### src/rtl/debug_pkg.sv
// Shared definitions for the single-step / free-run debug clock-enable controller.
package debug_pkg;

  typedef enum logic [1:0] {
    ST_IDLE         = 2'd0,
    ST_WAIT_PRESS   = 2'd1,
    ST_PRESSED      = 2'd2,
    ST_WAIT_RELEASE = 2'd3
  } btn_state_e;

  localparam int unsigned DEF_DEBOUNCE_CYCLES = 1000000;
  localparam int unsigned DEF_RUN_DIV         = 50000000;

  // Bits needed to hold values 0..max_val.
  function automatic int unsigned cnt_width(input int unsigned max_val);
    return (max_val < 2) ? 1 : $clog2(max_val + 1);
  endfunction

endpackage

### src/rtl/debug_step_ctrl_btn_debounce.sv
// Two-flop synchronizer plus debounce FSM; emits one press pulse per accepted button press.
module btn_debounce
  import debug_pkg::*;
#(
  parameter int unsigned DEBOUNCE_CYCLES = DEF_DEBOUNCE_CYCLES
) (
  input  logic       Clk,
  input  logic       Reset,
  input  logic       i_btn_raw,
  output logic       o_press,
  output logic [1:0] o_state
);

  localparam int unsigned CW           = cnt_width(DEBOUNCE_CYCLES);
  // The IDLE sample that leaves IDLE is the first of the stable 1s, so WAIT_PRESS needs one fewer.
  localparam int unsigned PRESS_LAST   = (DEBOUNCE_CYCLES > 1) ? DEBOUNCE_CYCLES - 2 : 0;
  localparam int unsigned RELEASE_LAST = (DEBOUNCE_CYCLES > 0) ? DEBOUNCE_CYCLES - 1 : 0;

  logic          r_sync1;
  logic          r_sync2;
  btn_state_e    r_state;
  btn_state_e    w_state_next;
  logic [CW-1:0] r_cnt;
  logic [CW-1:0] w_cnt_next;

  always_ff @(posedge Clk or posedge Reset) begin
    if (Reset) begin
      r_sync1 <= 1'b0;
      r_sync2 <= 1'b0;
      r_state <= ST_IDLE;
      r_cnt   <= '0;
    end else begin
      r_sync1 <= i_btn_raw;
      r_sync2 <= r_sync1;
      r_state <= w_state_next;
      r_cnt   <= w_cnt_next;
    end
  end

  always_comb begin
    w_state_next = r_state;
    w_cnt_next   = r_cnt;
    case (r_state)
      ST_IDLE: begin
        w_cnt_next = '0;
        if (r_sync2) w_state_next = ST_WAIT_PRESS;
      end
      ST_WAIT_PRESS: begin
        if (!r_sync2) begin
          w_state_next = ST_IDLE;
          w_cnt_next   = '0;
        end else if (r_cnt >= CW'(PRESS_LAST)) begin
          w_state_next = ST_PRESSED;
          w_cnt_next   = '0;
        end else begin
          w_cnt_next = r_cnt + CW'(1);
        end
      end
      ST_PRESSED: begin
        w_state_next = ST_WAIT_RELEASE;
        w_cnt_next   = '0;
      end
      ST_WAIT_RELEASE: begin
        if (r_sync2) begin
          w_cnt_next = '0;
        end else if (r_cnt >= CW'(RELEASE_LAST)) begin
          w_state_next = ST_IDLE;
          w_cnt_next   = '0;
        end else begin
          w_cnt_next = r_cnt + CW'(1);
        end
      end
      default: begin
        w_state_next = ST_IDLE;
        w_cnt_next   = '0;
      end
    endcase
  end

  assign o_press = (r_state == ST_PRESSED);
  assign o_state = r_state;

endmodule

### src/rtl/debug_step_ctrl.sv
// Debug clock-enable generator: debounced single-step or divided free-run CpuEn, with pulse counter.
module debug_step_ctrl
  import debug_pkg::*;
#(
  parameter int unsigned DEBOUNCE_CYCLES = DEF_DEBOUNCE_CYCLES,
  parameter int unsigned RUN_DIV         = DEF_RUN_DIV
) (
  input  logic        Clk,
  input  logic        Reset,
  input  logic        BtnStep,
  input  logic        RunMode,
  input  logic        Halt,
  output logic        CpuEn,
  output logic [15:0] StepCount,
  output logic [1:0]  BtnState
);

  localparam int unsigned DW = cnt_width(RUN_DIV - 1);

  logic          w_press;
  logic [1:0]    w_btn_state;
  logic          r_mode_sync1;
  logic          r_mode_sync2;
  logic          r_mode_q;
  logic [DW-1:0] r_div;
  logic [DW-1:0] w_div_next;
  logic          r_cpu_en;
  logic          w_cpu_en_next;
  logic [15:0]   r_step_count;
  logic          w_mode_change;
  logic          w_div_wrap;

  btn_debounce #(
    .DEBOUNCE_CYCLES(DEBOUNCE_CYCLES)
  ) u_btn_debounce (
    .Clk      (Clk),
    .Reset    (Reset),
    .i_btn_raw(BtnStep),
    .o_press  (w_press),
    .o_state  (w_btn_state)
  );

  always_ff @(posedge Clk or posedge Reset) begin
    if (Reset) begin
      r_mode_sync1 <= 1'b0;
      r_mode_sync2 <= 1'b0;
      r_mode_q     <= 1'b0;
      r_div        <= '0;
      r_cpu_en     <= 1'b0;
      r_step_count <= '0;
    end else begin
      r_mode_sync1 <= RunMode;
      r_mode_sync2 <= r_mode_sync1;
      r_mode_q     <= r_mode_sync2;
      r_div        <= w_div_next;
      r_cpu_en     <= w_cpu_en_next;
      r_step_count <= r_step_count + 16'(r_cpu_en);
    end
  end

  assign w_mode_change = (r_mode_sync2 != r_mode_q);
  assign w_div_wrap    = (r_div == DW'(RUN_DIV - 1));

  // A mode switch restarts the divider and swallows anything that would fire in that cycle.
  always_comb begin
    w_div_next    = r_div;
    w_cpu_en_next = 1'b0;
    if (w_mode_change) begin
      w_div_next = '0;
    end else if (r_mode_q) begin
      if (!Halt) begin
        if (w_div_wrap) begin
          w_div_next    = '0;
          w_cpu_en_next = !r_cpu_en;
        end else begin
          w_div_next = r_div + DW'(1);
        end
      end
    end else begin
      w_div_next    = '0;
      w_cpu_en_next = w_press && !Halt && !r_cpu_en;
    end
  end

  assign CpuEn     = r_cpu_en;
  assign StepCount = r_step_count;
  assign BtnState  = w_btn_state;

endmodule

### config.mk
export PLATFORM = ihp-sg13g2
export DESIGN_NAME = debug_step_ctrl
export DESIGN_NICKNAME = d
export VERILOG_FILES = /design/src/rtl/debug_pkg.sv /design/src/rtl/debug_step_ctrl_btn_debounce.sv /design/src/rtl/debug_step_ctrl.sv
export SDC_FILE = /design/constraint.sdc
export NUM_CORES = 1
export LEC_CHECK = 0
export BUFFER_PORTS_ARGS = -buffer_cell sg13g2_buf_2
export CAP_MARGIN = 20
export CORE_UTILIZATION = 64
export CTS_CLUSTER_DIAMETER = 50
export DETAILED_ROUTE_END_ITERATION = 12
export PLACE_DENSITY = 0.87
export SYNTH_ARGS = -nofsm -noshare
export SYNTH_HDL_FRONTEND = slang
export SYNTH_SLANG_ARGS = --single-unit
### constraint.sdc
create_clock -name Clk -period 3.4 [get_ports Clk]
set_clock_uncertainty 0.2 [all_clocks]
set_input_delay 0 -clock Clk [delete_from_list [all_inputs] [get_ports Clk]]
set_output_delay 0 -clock Clk [all_outputs]
set_load 0.05 [all_outputs]
== After elaboration in Yosys (flattened, before gate mapping) ==
Cells that the tools add are included.
Storage, ports and cells
  input port bits: 5
  register bits: 70
Cells by class
  eq/ne operators: 10
  order comparisons: 2
  reductions and logical operators: 7
  multiplexer cells: 19
  add/sub/neg operators: 3
Operators with widths (count)
  $mux 26: 4
  $mux 20: 4
  $pmux 20 s3: 1
  $ge 20x20->1 const B: 2
  $add 26x1->26 const B: 1
  $eq 26x26->1 const B: 1
  $add 20x1->20 const B: 1
  $add 16x1->16: 1
  $mux 2: 5
  $pmux 2 s4: 1
  $eq 2x2->1 const B: 2
  $mux 1: 4
  $ne 2x1->1 const B: 2
  $reduce_and 4->1: 1
  $ne 3x2->1 const B: 1
  $ne 3x3->1 const B: 1
  $eq 2x1->1 const B: 1
  $logic_and 1x1->1: 2
  $logic_not 1->1: 2
  $logic_not 2->1: 1
  $ne 2x2->1 const B: 1
  $reduce_or 2->1: 1
  $ne 1x1->1: 1

== Logic depth before layout (Yosys ltp) ==
  depth after elaboration: 5
  depth in mapped cells: 7

== Modules after synthesis ==
A second synthesis with hierarchy kept.
Second synthesis, totals
  cell total of the unflattened synthesis: 358
  area total of the unflattened synthesis: 6392.1 µm²
Modules (own cells, without submodules)
  debug_step_ctrl: seq. area each 2253.5 µm², times used 1, area an instance 4165.8 µm², cells an instance 233
  btn_debounce: seq. area each 1175.7 µm², times used 1, area an instance 2226.2 µm², cells an instance 125

== Worst setup path after synthesis ==
Ideal clock, no wire load.
  kind: register to register
  start: register r_cpu_en (netlist: CpuEn)
  end: register r_step_count[15] (netlist: StepCount[15])
  period minus slack after synthesis: 1.500 ns
  path buffers: 0
  slack: 1.900 ns
  stages on the path, launching flop included: 6
  arrival time: 1.171 ns
  data required time: 3.071 ns
  setup time: 0.129 ns
  path through: dfrbpq_1 > nand4_1 > or4_1 > nor2_1 > nand3_1 > xnor2_1
Between the ends
  longest elaborated chain between the ends: 1
Ends and longest elaborated chain
  from (decl): line debug_step_ctrl.sv:27  | logic r_cpu_en;
  from (signal assigned): line debug_step_ctrl.sv:56  | r_cpu_en <= w_cpu_en_next;
  $add 16x1->16: line debug_step_ctrl.sv:57  | r_step_count <= r_step_count + 16'(r_cpu_en);
  to (signal assigned): line debug_step_ctrl.sv:57
  to (decl): line debug_step_ctrl.sv:29  | logic [15:0] r_step_count;
Every way passes these cells.
A chain may end at the register's enable or synchronous reset.

== Worst setup path after layout ==
  start: register r_div[4]
  end: register r_div[23]
Between the ends
  longest elaborated chain between the ends: 5
  elaborated cells between the ends (all ways): 6
  those cells by class: add/sub (1); eq/ne (1); mux (4)
Ends and longest elaborated chain
  from (decl): line debug_step_ctrl.sv:25  | logic [DW-1:0] r_div;
  from (signal assigned): line debug_step_ctrl.sv:55  | r_div <= w_div_next;
  $add 26x1->26 / $eq 26x26->1 (equally long branches): line debug_step_ctrl.sv:76, debug_step_ctrl.sv:62
  $mux 26 (*): line debug_step_ctrl.sv:72  | if (w_div_wrap) begin
  $mux 26 (*): line debug_step_ctrl.sv:71  | if (!Halt) begin
  $mux 26 (*): line debug_step_ctrl.sv:70  | end else if (r_mode_q) begin
  $mux 26 (*): line debug_step_ctrl.sv:68  | if (w_mode_change) begin
Every way passes the cells marked *; elsewhere a longest branch is shown, timed or not. The select of a mux whose other input is x is not followed.

==> results by group <==
Worst setup path
  – Slowest CP cell: nand4_1
  – R2R setup slack: 1490 ps
  – CP max stage delay: 300 ps
  – WP data arrival: 1920 ps
  – FF-to-FF Start: r_div[4]$_DFFE_PP0P_
  – R2r worst-path depth: 7
  – WS Path Type: reg2reg
  – CP required: 3410 ps
  – Crit-path cells: nand4_1, nor2_1, nand4_1, buf_1, buf_1, and4_1, or2_1
  – Max FO, Critical Path: 7
  – FF-to-FF End: r_div[23]$_DFFE_PP0P_
  – Crit. End Element: flip-flop
  – Setup crit start kind: flip-flop

Timing
  – WHS: -0.4855 ps
  – RSZ-0062 raised after global routing: no
  – Final Hold Viols: 1
  – TNS Setup: 0 ps
  – Max-fanout violation count: 1
  – Crit path time final: 1910 ps
  – Max Fclk: 523.6 MHz
  – Slew Viols, Final: 0
  – Slew @ Worst Pin: 460.8 ps
  – Final worst path period share: 56.17%
  – Final setup viols: 0
  – Relative slew slack: 81.62%

Power
  – Peak VDD IR: 2998 uV
  – Power per cell area: 243.7 nW/um^2
  – Leak Pwr: 0.1809 uW
  – Total power: 1751 uW

Global routing
  – GRT Residual Overflow: 0
  – Largest net degree at the start of global routing: 17
  – Gr usage total: 8.633%
  – Antenna violations before repair: 0
  – Vias in the first global route: 2868
  – First-pass GRT wire length: 17.65 mm

Route
  – Routed Antenna Nets: 0
  – Routed wire length per instance: 24.52 um
  – Total wire length: 10.52 mm
  – Via/cell ratio: 6.671
  – DRC Markers: 0
  – First-pass DRT Iterations: 4
  – Iter 0 DRT Violations: 281
  – DR vias: 2862

Placed design
  – DP HPWL: 7.404 mm
  – PortBufs: 23
  – Placed cells: 396
  – Routability cong.: 0.5071
  – Placed cell area: 6641 sq um

Logic synthesis
  – Post-synthesis sequential area ratio: 54.03%
  – #FFs+latches synth: 70
  – Avg Cell Area, Syn: 17.58 sq um
  – Syn Nets: 366
  – Most numerous cell in the Yosys netlist: dfrbpq_1
  – Most used DFF post-synth: dfrbpq_1
  – Top cell type's share of synthesized area: 54.03%
  – Synthesized area: 6347 sq um
  – Cells after Synth: 361
  – Top cell type by total area after synthesis: dfrbpq_1
  – Top cells by area, synth: dfrbpq_1 (54%), xnor2_1 (6.6%), nor2_1 (5.0%)
  – Synth warn: 1
  – Distinct cell type count after synthesis: 27
  – Synth top cells by count: dfrbpq_1 (70), nor2_1 (44), nand3_1 (31), xnor2_1 (29), nand4_1 (26)

Hold path
  – Tightest Hold Check Type: reg2reg
  – HP Start: r_mode_sync1$_DFF_PP0_
  – Hold endpoint: r_mode_sync2$_DFF_PP0_
  – Hold Path Cell Cnt: 0

Floorplan
  – Core ar.: 9344 sq um
  – Die Area: 18110 sq um
  – Die X: 134.6 um
  – Initial Util: 67.92%
  – # IOs: 24
  – Row Count: 25
  – Height of the chip: 134.6 um
  – # Taps: 0

Final layout
  – Ratio of cells with drive above 1 in the final layout: 10.02%
  – Area Growth Syn to Fin: 13.21%
  – Post-layout net count: 426
  – Final Instance Count excl. Fillers: 429
  – # diodes: 0
  – Cell area after layout: 7185 sq um

CTS
  – Post-CTS Setup Bufs: 0
  – CTS tree: built
  – Clk pin slew, worst setup/hold paths: 30 ps
  – TritonCTS Sinks: 70
  – Max Root-Sink Buffers: 2
  – Post-CTS Resized: 0
  – CTS H-Tree Depth: 4
  – Cts bufs inserted: 17
  – Worst skew pair latency: 330 ps
  – Clk root buf: buf_4

Outcome
  – Outcome: finished with violations
  – Failing checks: hold timing, fanout limit

Flow run
  – Max-Cap Viols: 0
==> state kept, by name (all words and copies together) (netlist names) <==
signal,cells
StepCount,16
r_div,26
CpuEn,1
r_mode_q,1
u_btn_debounce.o_state,2
u_btn_debounce.r_sync2,1
u_btn_debounce.r_sync1,1
u_btn_debounce.r_cnt,20
r_mode_sync1,1
r_mode_sync2,1
==> critical path, delay by kind of cell (launching register included) <==
kind,cells,cell delay [ps]
AND/OR/NAND/NOR,5,1030
buffers and inverters,2,350
flip-flops,1,210
==> final cells by class <==
type | instances | area [sq um]
Fill cell | 362 | 2159
Inverter | 21 | 114.3
Timing Repair Buffer | 51 | 466.3
Sequential cell | 70 | 3429
Clock inverter | 10 | 54.43
Multi-Input combinational cell | 260 | 2729
Clock buffer | 17 | 391.9
==> through the flow <==
step,util [%],setup WS (ps)
floorplan,-,1771
global placement,71.07,1652
detailed placement,71.07,1573
CTS,76.89,1532
global route,76.89,1367
finish,76.89,1490
==> worst max path at each step <==
stage                       endpoint  depth (start not counted)                 start  slack, ps
6_report       r_div[23]$_DFFE_PP0P_                          7  r_div[4]$_DFFE_PP0P_       1490
3_5_place_dp   r_div[23]$_DFFE_PP0P_                          7  r_div[4]$_DFFE_PP0P_       1570
3_3_place_gp   r_div[23]$_DFFE_PP0P_                          7  r_div[4]$_DFFE_PP0P_       1650
4_1_cts        r_div[23]$_DFFE_PP0P_                          7  r_div[2]$_DFFE_PP0P_       1530
2_1_floorplan        CpuEn$_DFF_PP0_                          1                 Reset       1770
5_1_grt        r_div[23]$_DFFE_PP0P_                          7  r_div[2]$_DFFE_PP0P_       1370
==> cells in the final DEF (no fill, tap or decap), types with 19 or more instances in the layout <==
cell and count:
inv_1 31, nand2_1 24, nand3_1 31, nand4_1 26, dfrbpq_1 70, xnor2_1 29
buf_2 23, xor2_1 19, buf_1 22, nor2_1 44
==> power by group <==
group,switching [uW],internal (uW)
combinational,27.7,13.7
clock,222,363
sequential,5.52,1120
==> layer usage <==
| metal | global-route usage [%] | up-vias | routed length [um] |
|---|---|---|---|
| Metal5 | 0 | - | 16 |
| Metal4 | 0 | 3 | 525 |
| Metal3 | 12.56 | 105 | 4255 |
| Metal2 | 23.23 | 1306 | 5719 |
| Metal1 | - | 1448 | - |
==> kinds of logic after synthesis <==
group,synth area share (%)
DFF,54.03
AOI/OAI and AO/OA,4.543
and+or+nand+nor,27.47
xor gates and xnor gates,10.98
buffers and inverters,2.973
==> repair_timing <==
item | in CTS | in global routing
hold buffers | 6 | 0
endpoints found under the hold margin | 43 | 0
endpoints found under the setup margin | 0 | 0
Power figures use the tool's default switching activity.
